<file path="config.mk">
export PLATFORM = asap7
export DESIGN_NAME = univ_shift_reg
export DESIGN_NICKNAME = d
export VERILOG_FILES = /design/src/rtl/univ_shift_reg.sv
export SDC_FILE = /design/constraint.sdc
export NUM_CORES = 1
export LEC_CHECK = 0
export ABC_AREA = 0
export BUFFER_PORTS_ARGS = -buffer_cell BUFx2_ASAP7_75t_R
export CORE_AREA = 2 2 6.1 6.3
export CORNER = TC
export DETAILED_ROUTE_END_ITERATION = 12
export DIE_AREA = 0 0 8.1 8.3
export GPL_TIMING_DRIVEN = 0
export PLACE_DENSITY = 0.61
export SLEW_MARGIN = 5
export SYNTH_ARGS = -nofsm -noshare
export SYNTH_HDL_FRONTEND = slang
export SYNTH_SLANG_ARGS = --single-unit
</file>
<file path="constraint.sdc">
# times in ps, capacitances in fF
create_clock -name clk -period 235 [get_ports clk]
set_input_delay 23.5 -clock clk [delete_from_list [all_inputs] [get_ports clk]]
set_output_delay 23.5 -clock clk [all_outputs]
set_load 10 [all_outputs]
</file>
<file path="src/rtl/univ_shift_reg.sv">
// Universal shift register: hold, shift right/left, parallel load, plus a frame counter.
// Optional ROTATE_EN macro adds the rot port (rotate instead of taking serial_in).
module univ_shift_reg #(
  parameter int WIDTH = 4
) (
  input  logic                     clk,
  input  logic                     Rst,
  input  logic                     en,
  input  logic [1:0]               mode,
  input  logic                     serial_in,
  input  logic [WIDTH-1:0]         par_in,
`ifdef ROTATE_EN
  input  logic                     rot,
`endif
  output logic [WIDTH-1:0]         par_out,
  output logic                     serial_out_r,
  output logic                     serial_out_l,
  output logic [$clog2(WIDTH)-1:0] bit_cnt,
  output logic                     frame_done
);

  localparam int CNT_W = $clog2(WIDTH);
  localparam logic [CNT_W-1:0] CNT_MAX = CNT_W'(WIDTH - 1);

  typedef enum logic [1:0] {
    MODE_HOLD = 2'b00,
    MODE_SHR  = 2'b01,
    MODE_SHL  = 2'b10,
    MODE_LOAD = 2'b11
  } mode_t;

  logic [WIDTH-1:0] q_q, q_d;
  logic [CNT_W-1:0] cnt_q, cnt_d;
  logic             frame_done_q, frame_done_d;

  logic             right_in;
  logic             left_in;
  logic [WIDTH-1:0] shr_vec;
  logic [WIDTH-1:0] shl_vec;
  logic             shift_op;

  // In rotate mode the bit falling off one end re-enters at the other.
`ifdef ROTATE_EN
  assign right_in = rot ? q_q[0]       : serial_in;
  assign left_in  = rot ? q_q[WIDTH-1] : serial_in;
`else
  assign right_in = serial_in;
  assign left_in  = serial_in;
`endif

  genvar gi;
  generate
    for (gi = 0; gi < WIDTH; gi++) begin : g_bits
      if (gi == WIDTH - 1) begin : g_shr_top
        assign shr_vec[gi] = right_in;
      end else begin : g_shr_mid
        assign shr_vec[gi] = q_q[gi+1];
      end
      if (gi == 0) begin : g_shl_bot
        assign shl_vec[gi] = left_in;
      end else begin : g_shl_mid
        assign shl_vec[gi] = q_q[gi-1];
      end
    end
  endgenerate

  always_comb begin
    q_d          = q_q;
    cnt_d        = cnt_q;
    frame_done_d = 1'b0;
    shift_op     = 1'b0;
    if (en) begin
      case (mode_t'(mode))
        MODE_SHR: begin
          q_d      = shr_vec;
          shift_op = 1'b1;
        end
        MODE_SHL: begin
          q_d      = shl_vec;
          shift_op = 1'b1;
        end
        MODE_LOAD: begin
          q_d   = par_in;
          cnt_d = '0;
        end
        default: begin
          q_d = q_q;
        end
      endcase
    end
    // Any WIDTH shifts, regardless of direction, make one frame.
    if (shift_op) begin
      if (cnt_q == CNT_MAX) begin
        cnt_d        = '0;
        frame_done_d = 1'b1;
      end else begin
        cnt_d = cnt_q + 1'b1;
      end
    end
  end

  always_ff @(posedge clk) begin
    if (Rst) begin
      q_q          <= '0;
      cnt_q        <= '0;
      frame_done_q <= 1'b0;
    end else begin
      q_q          <= q_d;
      cnt_q        <= cnt_d;
      frame_done_q <= frame_done_d;
    end
  end

  assign par_out      = q_q;
  assign serial_out_r = q_q[0];
  assign serial_out_l = q_q[WIDTH-1];
  assign bit_cnt      = cnt_q;
  assign frame_done   = frame_done_q;

endmodule
</file>
# == After elaboration in Yosys (flattened, before gate mapping) ==
# Cells that the tools add are included.
# word_totals
ff_bits,7
input_bits,10
output_inout_bits,9
elab_cells,24
# op_classes
n_addsub,1
n_eq_ne,4
mux,8
n_bitwise,1
reduce_logical,7
# ops
op,n
$pmux 4 s3,1
$mux 2,4
$eq 2x2->1 const B,3
$reduce_and 2->1,2
$reduce_bool 2->1,2
$reduce_or 2->1,2
$mux 1,3
$reduce_bool 3->1,1
$add 2x1->2 const B,1
$eq 2x1->1 const B,1
$not 1->1,1

# == Longest topological paths before layout ==
# Gate-level depths: netlist of run 1.
# logic_depth
word_depth,6
ltp_mapped,4

# == Least setup slack after synthesis of run 1 ==
# Ideal clock, no wire load.
# synth_timing
path_type,reg-to-reg
start,"reg cnt_q[0], in the netlist bit_cnt[0]"
end,"reg cnt_q[0], in the netlist bit_cnt[0]"
setup_time_ps,20.2
t_arrival_ps,168.4
required_ps,214.8
setup_slack_ps,46.4
stages_incl_launch_ff,4
n_path_buf,0
path_cell_list,DFFHQNx1 > INVx1 > AO21x1 > OA211x2
# synth_between
elab_chain_cells,3
# synth_lines
item,line_no,source
"start, declared",33,"logic [CNT_W-1:0] cnt_q, cnt_d;"
"start signal, assigned",109,cnt_q <= cnt_d;
$add 2x1->2 / $eq 2x2->1 (equally long branches),"97, 93",
$mux 2 (*),93,if (cnt_q == CNT_MAX) begin
$mux 2 (*),92,if (shift_op) begin
# Every way passes the cells marked *; elsewhere a longest branch is shown, timed or not.
# A chain may end at the register's enable or synchronous reset.

# == Final worst setup path of run 1 ==
# layout_timing
start,"reg q_q[3], in the netlist par_out[3]"
end,out par_out[3]
# layout_lines
item,line_no,source
"start, declared",32,"logic [WIDTH-1:0] q_q, q_d;"
"start signal, assigned",108,q_q <= q_d;
"end, declared",15,"output logic [WIDTH-1:0] par_out,"
# No word-level cell between the ends.

==> metrics, run 1 <==
Ant. Diodes 0; synth cell count leaders INVx1 (10), DFFHQNx1 (7), AOI211x1 (5), NAND2x1 (4); Critical Path, Cell by Cell INVx1, BUFx2, BUFx2; final max-slew violation count 0; Synth cell types 19; Worst path top cell family by delay buffers and inverters; Worst EP arrival 169 ps; Switching Power roughly 0.000037 W; setup TNS 0 ps; register area share after synthesis 0.340; CTS tree done; Die W 8.10 µm; IO Port Bufs 17; internal power 0.0000677 W; FMAX 5.19 GHz; NumNets Final 80; HPWL after DPL between 100 and 150 µm; post-synth net total 58; Max clock buf depth 2; Yosys warnings 1; sequential share of power 0.387; Reg2Reg Depth 3; H-tree levels 1; WP data required approximately 210 ps; most common cell in the netlist INVx1; Post-CTS Setup Bufs 0; clock latency on the worst-skew pair about 37 ps; Num CTS Buffers 3; fin crit share 0.820; final wirelength 130 µm; Post-synth ARST share 0; combinational group share of total power 0.315; critical hold path startpoint Rst; initial core utilization 0.371; Crit path buffers/inverters 3; Chip Height roughly 8.3 µm; Top cell by count, worst path BUFx2; RSZ-0062 raised after global routing false; RePlAce Congestion roughly 0.48; crit start category flop; cells after synthesis 48; CTS-repair resized insts 0; FF+latch count, synth 7; P per Cell Area 12500 nW/µm²; post-synth top area cell DFFHQNx1; vias in the first global route between 400 and 500; die area 67.2 µm²; Clock Power Share 0.298; clock slew at reported path FFs 17 ps; area of the core 16.2 µm²; largest net degree at the start of global routing 11; Worst path depth 3; Worst Hold Depth 2; Row Count 15; r2r setup slk 76 ps; root buffer cell BUFx2; min Tclk post-route between 150 and 200 ps; slowest cell delay on critical path 59 ps; Leak Pwr 6.33 nW; Slew HR 0.840; via count ~470; initial DRC count 26; final core utilization 0.520; Area contributors post-synth DFFHQNx1 (34%), AOI211x1 (15%), INVx1 (7.3%); vias per cell around 4.8; RR Endpoint par_out[3]$_SDFFE_PP0P_; antenna-violating nets left 0; Finished Layout Cells 99; Boundary Pins 19; CP Capture Point par_out[3]; Hold Path Class in -> reg; max-cap viol count 0; DRC 0; placed standard-cell area 8.12 µm²; Net Sw Frac 0.355; design area 8.41 µm²; Pre-antenna DRT Iters 2; cts hold-fix bufs 0; worst hold slack 5.36 ps; critical path class reg -> out; share of cells above drive strength 1 0.493; Total GRT Usage 0.0250; Layout area overhead 40.0%; Yosys top cell area share 0.340; CP endpoint kind output pin; Avg Cell Area, Syn 0.125 µm²; first-pass GRT wire length roughly 210 µm; CP startpoint par_out[3]$_SDFFE_PP0P_; grt total ovfl 0; Crit Path Max Fanout 3; ys flop type DFFHQNx1; Layout Skew 0.140 ps; Worst-Margin Slew ~50 ps; Synth Cell Area 6.01 µm²; Setup violations, final 0; slowest cell on the critical path DFFHQNx1; Fill cells 103; CTS Sinks 7; final hold viol count 0; status complete, no violations; VDD IR max 2.46 mV; Worst R2R Start par_out[2]$_SDFFE_PP0P_; post-placement cell count 95; DR WL/cell 1.31 µm
registers in the layout, summed over array words and instances, names as in the netlist:
| name | flops |
|---|---|
| bit_cnt | 2 |
| frame_done | 1 |
| par_out | 4 |
layout make-up:
type                       count  area (µm²)  area share
timing repair buffer          17        1.24       0.147
multi-input combinational     27        3.16       0.376
inverter                      10       0.437      0.0520
clock buffer                   4       0.292      0.0347
sequential                     7        2.04       0.243
buffer                         4       0.365      0.0433
tap                           30       0.875       0.104
placed cells by master, fill, tap and decap left out:
| cell | Yosys | final |
|---|---|---|
| AND3x1 | 1 | 1 |
| XOR2x2 | 1 | 1 |
| NAND2x1 | 4 | 4 |
| DFFHQNx1 | 7 | 7 |
| MAJx2 | 1 | 1 |
| AOI211x1 | 5 | 5 |
| AO21x1 | 2 | 2 |
| OA211x2 | 2 | 2 |
| OAI21x1 | 1 | 1 |
| AO32x1 | 3 | 3 |
| BUFx2 | 3 | 24 |
| OA21x2 | 1 | 1 |
| BUFx6f | 1 | 1 |
| OR2x2 | 2 | 2 |
| AND2x2 | 1 | 1 |
| AND5x1 | 1 | 1 |
| INVx1 | 10 | 10 |
| NOR2x1 | 1 | 1 |
| OR2x4 | 1 | 1 |
power groups by stage:
stage / Combinational [W] / Clock (W) / Sequential [W]
after CTS: 0.0000334 / 0.0000310 / 0.0000407
after detailed placement: 0.0000333 / 0 / 0.0000418
after global routing: 0.0000343 / 0.0000325 / 0.0000408
after global placement: 0.0000333 / 0 / 0.0000418
after floorplan: 0.0000253 / 0 / 0.0000415
final: 0.0000331 / 0.0000313 / 0.0000407
logic make-up after synthesis:
kind of cell,synth area share
AOI/OAI and AO/OA,0.308
buffers and inverters,0.133
and+or+nand+nor,0.170
DFF,0.340
xor gates and xnor gates,0.0267
adders and majority gates,0.0218
layer usage:
layer / part of all wire / routed length (µm) / GRT usage / up-vias
M1: - / - / - / 203
M2: 0.38 / 50 / 0.0498 / 231
M3: 0.40 / 52 / 0.0399 / 27
M4: 0.092 / 12 / 0.0138 / 13
M5: 0.12 / 15 / 0.0212 / 0
M6: 0 / 0 / 0 / 0
M7: 0 / 0 / 0 / -
metrics by stage:
stage / power [W] / setup slack, ps
floorplan: 0.0000668 / 46.4
global placement: 0.0000751 / 74.0
detailed placement: 0.0000751 / 73.7
CTS: 0.000105 / 42.1
global route: 0.000108 / 37.3
finish: 0.000105 / 42.4
how the worst min path moves through the flow:
stage | to | slack, ps
after floorplan | bit_cnt[1]$_SDFFE_PP0P_ | 26
after global placement | bit_cnt[1]$_SDFFE_PP0P_ | 48
after detailed placement | bit_cnt[1]$_SDFFE_PP0P_ | 48
after CTS | bit_cnt[1]$_SDFFE_PP0P_ | 6
after global routing | bit_cnt[1]$_SDFFE_PP0P_ | 6
final | bit_cnt[1]$_SDFFE_PP0P_ | 5
No activity file was read; power rests on OpenSTA's default activity.
==> inputs of run 2 (changes only) <==
Settings changed: PLACE_DENSITY 0.61 to 0.63.
Clock period 235 ps to 175 ps, I/O delays scaled along.
==> metrics, run 2 (synthesized netlist as in run 1, its figures left out) <==
status complete, no violations; Final WS setup 3.51 ps (-38.9 ps); final wirelength 129 µm (-0.77%); via count 481 (+1.5%); worst hold slack 4.93 ps (-0.429 ps); routed wl M4 9 µm (-25%); Worst-Margin Slew 51.2 ps (+0.00934 ps); Worst R2R Start par_out[2]$_SDFFE_PP0P_; die area 67.2 µm² (unchanged); Layout Skew 0.0919 ps (-0.0480 ps); P per Cell Area 16300 nW/µm² (+31%); Die W 8.10 µm (unchanged); vias per cell 4.76 (-0.53%); fin crit share 0.980; Worst Hold Depth 2 (unchanged); critical hold path startpoint en; initial DRC count 21 (-19%); Place WS 13.8 ps (-59.9 ps); WP data required 158 ps (-54 ps); largest net degree at the start of global routing 11 (unchanged); clock latency on the worst-skew pair 37 ps (about the same); vias in the first global route 489 (+1.7%); placed standard-cell area 8.18 µm² (+0.72%); max-cap viol count 0 (unchanged); setup TNS 0 ps (unchanged); slowest cell on the critical path DFFHQNx1; Chip Height 8.30 µm (unchanged); CP endpoint kind output pin; share of cells above drive strength 1 0.563 (+0.0706); clock slew at reported path FFs 16 ps (about the same); Slew HR 0.840 (about the same); r2r setup slk 17 ps (-59 ps); grt total ovfl 0 (unchanged); Boundary Pins 19 (unchanged); CTS Sinks 7 (unchanged); Worst EP arrival 154 ps (-15 ps); Hold Path Class in -> reg; final hold viol count 0 (unchanged); HPWL after DPL 110 µm (+0.64%); Pre-antenna DRT Iters 2 (unchanged); IO Port Bufs 17 (unchanged); Ant. Diodes 0 (unchanged); RR Endpoint par_out[3]$_SDFFE_PP0P_; slowest cell delay on critical path 63 ps (+5 ps); first-pass GRT wire length 213 µm (-0.47%); design area 8.81 µm² (+4.7%); area of the core 16.2 µm² (unchanged); WHS Endpoint bit_cnt[1]$_SDFFE_PP0P_; routed length on M2 55 µm (+10%); Num CTS Buffers 3 (unchanged); M3 wire len 48 µm (-7.7%); DRC 0 (unchanged); CTS tree done; H-tree levels 1 (unchanged); commonest non-fill, non-tap cells in the layout BUFx2 (21), DFFHQNx1 (7), INVx1 (6); Crit Path Max Fanout 3 (unchanged); NumNets Final 82 (+2.5%); Setup violations, final 0 (unchanged); critical path class reg -> out; initial core utilization 0.371 (unchanged); Layout area overhead 46.6%; crit start category flop; Reg2Reg Depth 3 (unchanged); Critical Path, Cell by Cell INVx2, BUFx2; commonest non-fill, non-tap cell in the layout BUFx2; Fill cells 105 (+1.9%); Max clock buf depth 2 (unchanged); max FFs per register 4 (unchanged); Leak Pwr 7.15 nW (+13%); root buffer cell BUFx2; min Tclk post-route 171 ps; total chip power 0.000144 W (+37%); RePlAce Congestion 0.469 (-1.3%); Total GRT Usage 0.0252 (+0.000198); FMAX 5.83 GHz; DR WL/cell 1.28 µm (-2.7%); Row Count 15 (unchanged); antenna-violating nets left 0 (unchanged); final max-slew violation count 0 (unchanged); VDD IR max 3.21 mV (+31%)
run 2: what timing repair did:
item	4_1_cts	5_1_grt
gates resized for setup	4	4
setup buffers	0	1
setup endpoints to repair	3	3
pin swaps	0	0
endpoints found under the hold margin	0	1
hold buffers	0	1
run 2: routing by layer:
layer	GRT usage	up-vias	share of wire
M7	0	-	0
M6	0	0	0
M5	0.0205	0	0.12
M4	0.0144	14	0.070
M3	0.0404	23	0.37
M2	0.0502	237	0.43
M1	-	207	-
run 2: where the power goes:
group / switching (W) / total, W / internal [W] / leakage, nW
clock network: 0.0000177 / 0.0000407 / 0.0000230 / 0.273
logic: 0.0000287 / 0.0000480 / 0.0000194 / 5.31
registers: 0.00000350 / 0.0000552 / 0.0000517 / 1.57
run 2: critical path: cells and delay by family (launching register included):
kind                   cells  cell delay [ps]
DFF                        1               63
buffers and inverters      2               52
run 2: per-stage QoR:
stage           util  std cells
6_report       0.544        101
5_1_grt        0.544        101
4_1_cts        0.528         99
3_5_place_dp   0.505         95
3_3_place_gp   0.505         95
2_1_floorplan      -         48
run 2: cell type report:
class	instances	area, µm²	area share
repair buffers	19	1.57	0.179
well taps	30	0.875	0.0993
inverters	10	0.496	0.0563
flip-flops and latches	7	2.04	0.232
multi-input cells	27	3.16	0.359
plain buffers	4	0.365	0.0414
clock buffers	4	0.292	0.0331
run 2: worst max path at each step:
stage | from | depth (start not counted) | endpoint | slack [ps]
finish | bit_cnt[1]$_SDFFE_PP0P_ | 2 | bit_cnt[1] | 4
global route | par_out[3]$_SDFFE_PP0P_ | 3 | par_out[3] | -0.3
global placement | par_out[2]$_SDFFE_PP0P_ | 3 | par_out[3]$_SDFFE_PP0P_ | 15
CTS | par_out[0]$_SDFFE_PP0P_ | 3 | par_out[0] | 0.07
detailed placement | par_out[2]$_SDFFE_PP0P_ | 3 | par_out[3]$_SDFFE_PP0P_ | 14
floorplan | bit_cnt[0]$_SDFFE_PP0P_ | 3 | bit_cnt[0]$_SDFFE_PP0P_ | 10
==> inputs of run 3 (changes only) <==
Settings changed: PLACE_DENSITY 0.63 to 0.61.
Clock period 175 ps to 160 ps, I/O delays scaled along.
==> metrics, run 3 (synthesized netlist as in run 1, its figures left out) <==
status finished, violations left; violated checks setup timing; share of cells above drive strength 1 0.592 (+0.0287); CTS Sinks 7 (unchanged); crit start category flop; slowest cell delay on critical path 59 ps (-4 ps); Pre-antenna DRT Iters 3 (+1); Total GRT Usage 0.0278 (+0.00262); VDD IR max 4.07 mV (+27%); fin crit share 1.03; critical hold path startpoint en; commonest non-fill, non-tap cell in the layout BUFx2; antenna-violating nets left 0 (unchanged); Leak Pwr 8.53 nW (+19%); clock latency on the worst-skew pair 37 ps (about the same); vias per cell 4.95 (+4.0%); r2r setup slk 1 ps (-16 ps); Worst path top cell family by delay flip-flops; IO Port Bufs 17 (unchanged); die area 67.2 µm² (unchanged); WP data required 144 ps (-14 ps); vias in the first global route 515 (+5.3%); Setup violations, final 3 (+3); final max-slew violation count 0 (unchanged); Finished Layout Cells 106 (+5.0%); Num CTS Buffers 3 (unchanged); initial core utilization 0.371 (unchanged); Worst EP arrival 148 ps (-6 ps); Ant. Diodes 0 (unchanged); min Tclk post-route about 160 ps; H-tree levels 1 (unchanged); via count 525 (+9.1%); FMAX 6.08 GHz; first-pass GRT wire length 238 µm (+12%); Final WS setup -4.35 ps (-7.87 ps); CTS tree done; Worst Hold Depth 2 (unchanged); DRC 0 (unchanged); CP endpoint kind output pin; Reg2Reg Depth 4 (+1); RePlAce Congestion 0.471 (+0.38%); Crit path buffers/inverters 3 (+1); Fill cells 101 (-3.8%); Critical Path, Cell by Cell INVx2, BUFx3, BUFx6f; grt total ovfl 0 (unchanged); RSZ-0062 raised after global routing true; slowest cell on the critical path DFFHQNx1; critical path class reg -> out; initial DRC count 17 (-19%); Crit Path Max Fanout 2 (-1); WHS Endpoint bit_cnt[1]$_SDFFE_PP0P_; Chip Height 8.30 µm (unchanged); Layout area overhead 57.8%; NumNets Final 87 (+6.1%); root buffer cell BUFx2; HPWL after DPL 113 µm (+2.1%); Boundary Pins 19 (unchanged); final hold viol count 0 (unchanged); Die W 8.10 µm (unchanged); final wirelength 142 µm (+10%); Max clock buf depth 2 (unchanged); clock slew at reported path FFs 16 ps (about the same); area of the core 16.2 µm² (unchanged); DR WL/cell 1.34 µm (+4.9%); RR Endpoint par_out[1]$_SDFFE_PP0P_; Row Count 15 (unchanged); P per Cell Area 17400 nW/µm² (+6.3%); max FFs per register 4 (unchanged); Hold Path Class in -> reg; largest net degree at the start of global routing 11 (unchanged); Layout Skew 0.195 ps (+0.103 ps); Slew HR 0.841 (about the same); Place WS -2.19 ps (-16.0 ps); Worst-Margin Slew 50.9 ps (-0.251 ps); max-cap viol count 0 (unchanged); post-placement cell count 95 (unchanged); Worst R2R Start par_out[0]$_SDFFE_PP0P_; commonest non-fill, non-tap cells in the layout BUFx2 (16), BUFx3 (10), DFFHQNx1 (7)
run 3: cell types whose count changed in the layout (fill, tap and decap cells not counted):
cell and delta:
BUFx2 -5, BUFx3 +7, BUFx4f +1, BUFx6f +2, INVx2 -1, INVx3 +1
run 3: where the power goes:
| part | internal (W) | switching, W |
|---|---|---|
| clock network | 0.0000252 | 0.0000194 |
| logic | 0.0000268 | 0.0000339 |
| registers | 0.0000565 | 0.00000293 |
| total | 0.000108 | 0.0000562 |
run 3: how the worst max path moves through the flow:
stage,slack (ps),cells after the start,from,end
global placement,-0.5,3,par_out[2]$_SDFFE_PP0P_,par_out[3]$_SDFFE_PP0P_
CTS,-5,3,par_out[3]$_SDFFE_PP0P_,par_out[3]
floorplan,0.3,3,bit_cnt[0]$_SDFFE_PP0P_,bit_cnt[0]$_SDFFE_PP0P_
finish,-4,3,par_out[3]$_SDFFE_PP0P_,par_out[3]
global route,-9,3,par_out[3]$_SDFFE_PP0P_,par_out[3]
detailed placement,-2,3,par_out[2]$_SDFFE_PP0P_,par_out[3]$_SDFFE_PP0P_
run 3: final cells by class:
type | count | area, µm² | share of cell area
plain buffers | 4 | 0.394 | 0.0415
repair buffers | 24 | 2.20 | 0.232
flip-flops and latches | 7 | 2.04 | 0.215
multi-input cells | 27 | 3.16 | 0.334
inverters | 10 | 0.510 | 0.0538
clock buffers | 4 | 0.292 | 0.0308
well taps | 30 | 0.875 | 0.0923
run 3: worst register-to-register path, stage delays in order (launching register included):
cell and delay [ps]:
DFFHQNx1 57, BUFx3 24, OR2x2 22, AO32x1 30, AOI211x1 14
run 3: timing repair:
action,in CTS,in global routing
pin swaps,1,0
hold buffers,1,0
setup endpoints to repair,8,7
gates resized for setup,13,5
setup buffers,6,0
endpoints found under the hold margin,2,0
cloned,0,0
run 3: per-stage QoR:
stage | setup TNS [ps] | hold WS, ps | total power, W | cell area [µm²] | utilization
after detailed placement | -2.19 | 40.6 | 0.000111 | 8.19 | 0.506
final | -10.3 | 3.62 | 0.000165 | 9.48 | 0.586
after floorplan | 0 | 19.0 | 0.0000989 | 6.08 | -
after CTS | -11.1 | 3.39 | 0.000164 | 9.33 | 0.577
after global placement | -0.482 | 40.5 | 0.000111 | 8.19 | 0.506
after global routing | -29.8 | 3.54 | 0.000170 | 9.48 | 0.586
run 3: routing by layer:
layer	global-route usage	vias up	wire, µm
M2	0.0571	258	56
M4	0.0186	14	15
M7	0	-	0
M3	0.0464	36	57
M5	0.0156	0	12
M6	0	0	0
M1	-	217	-
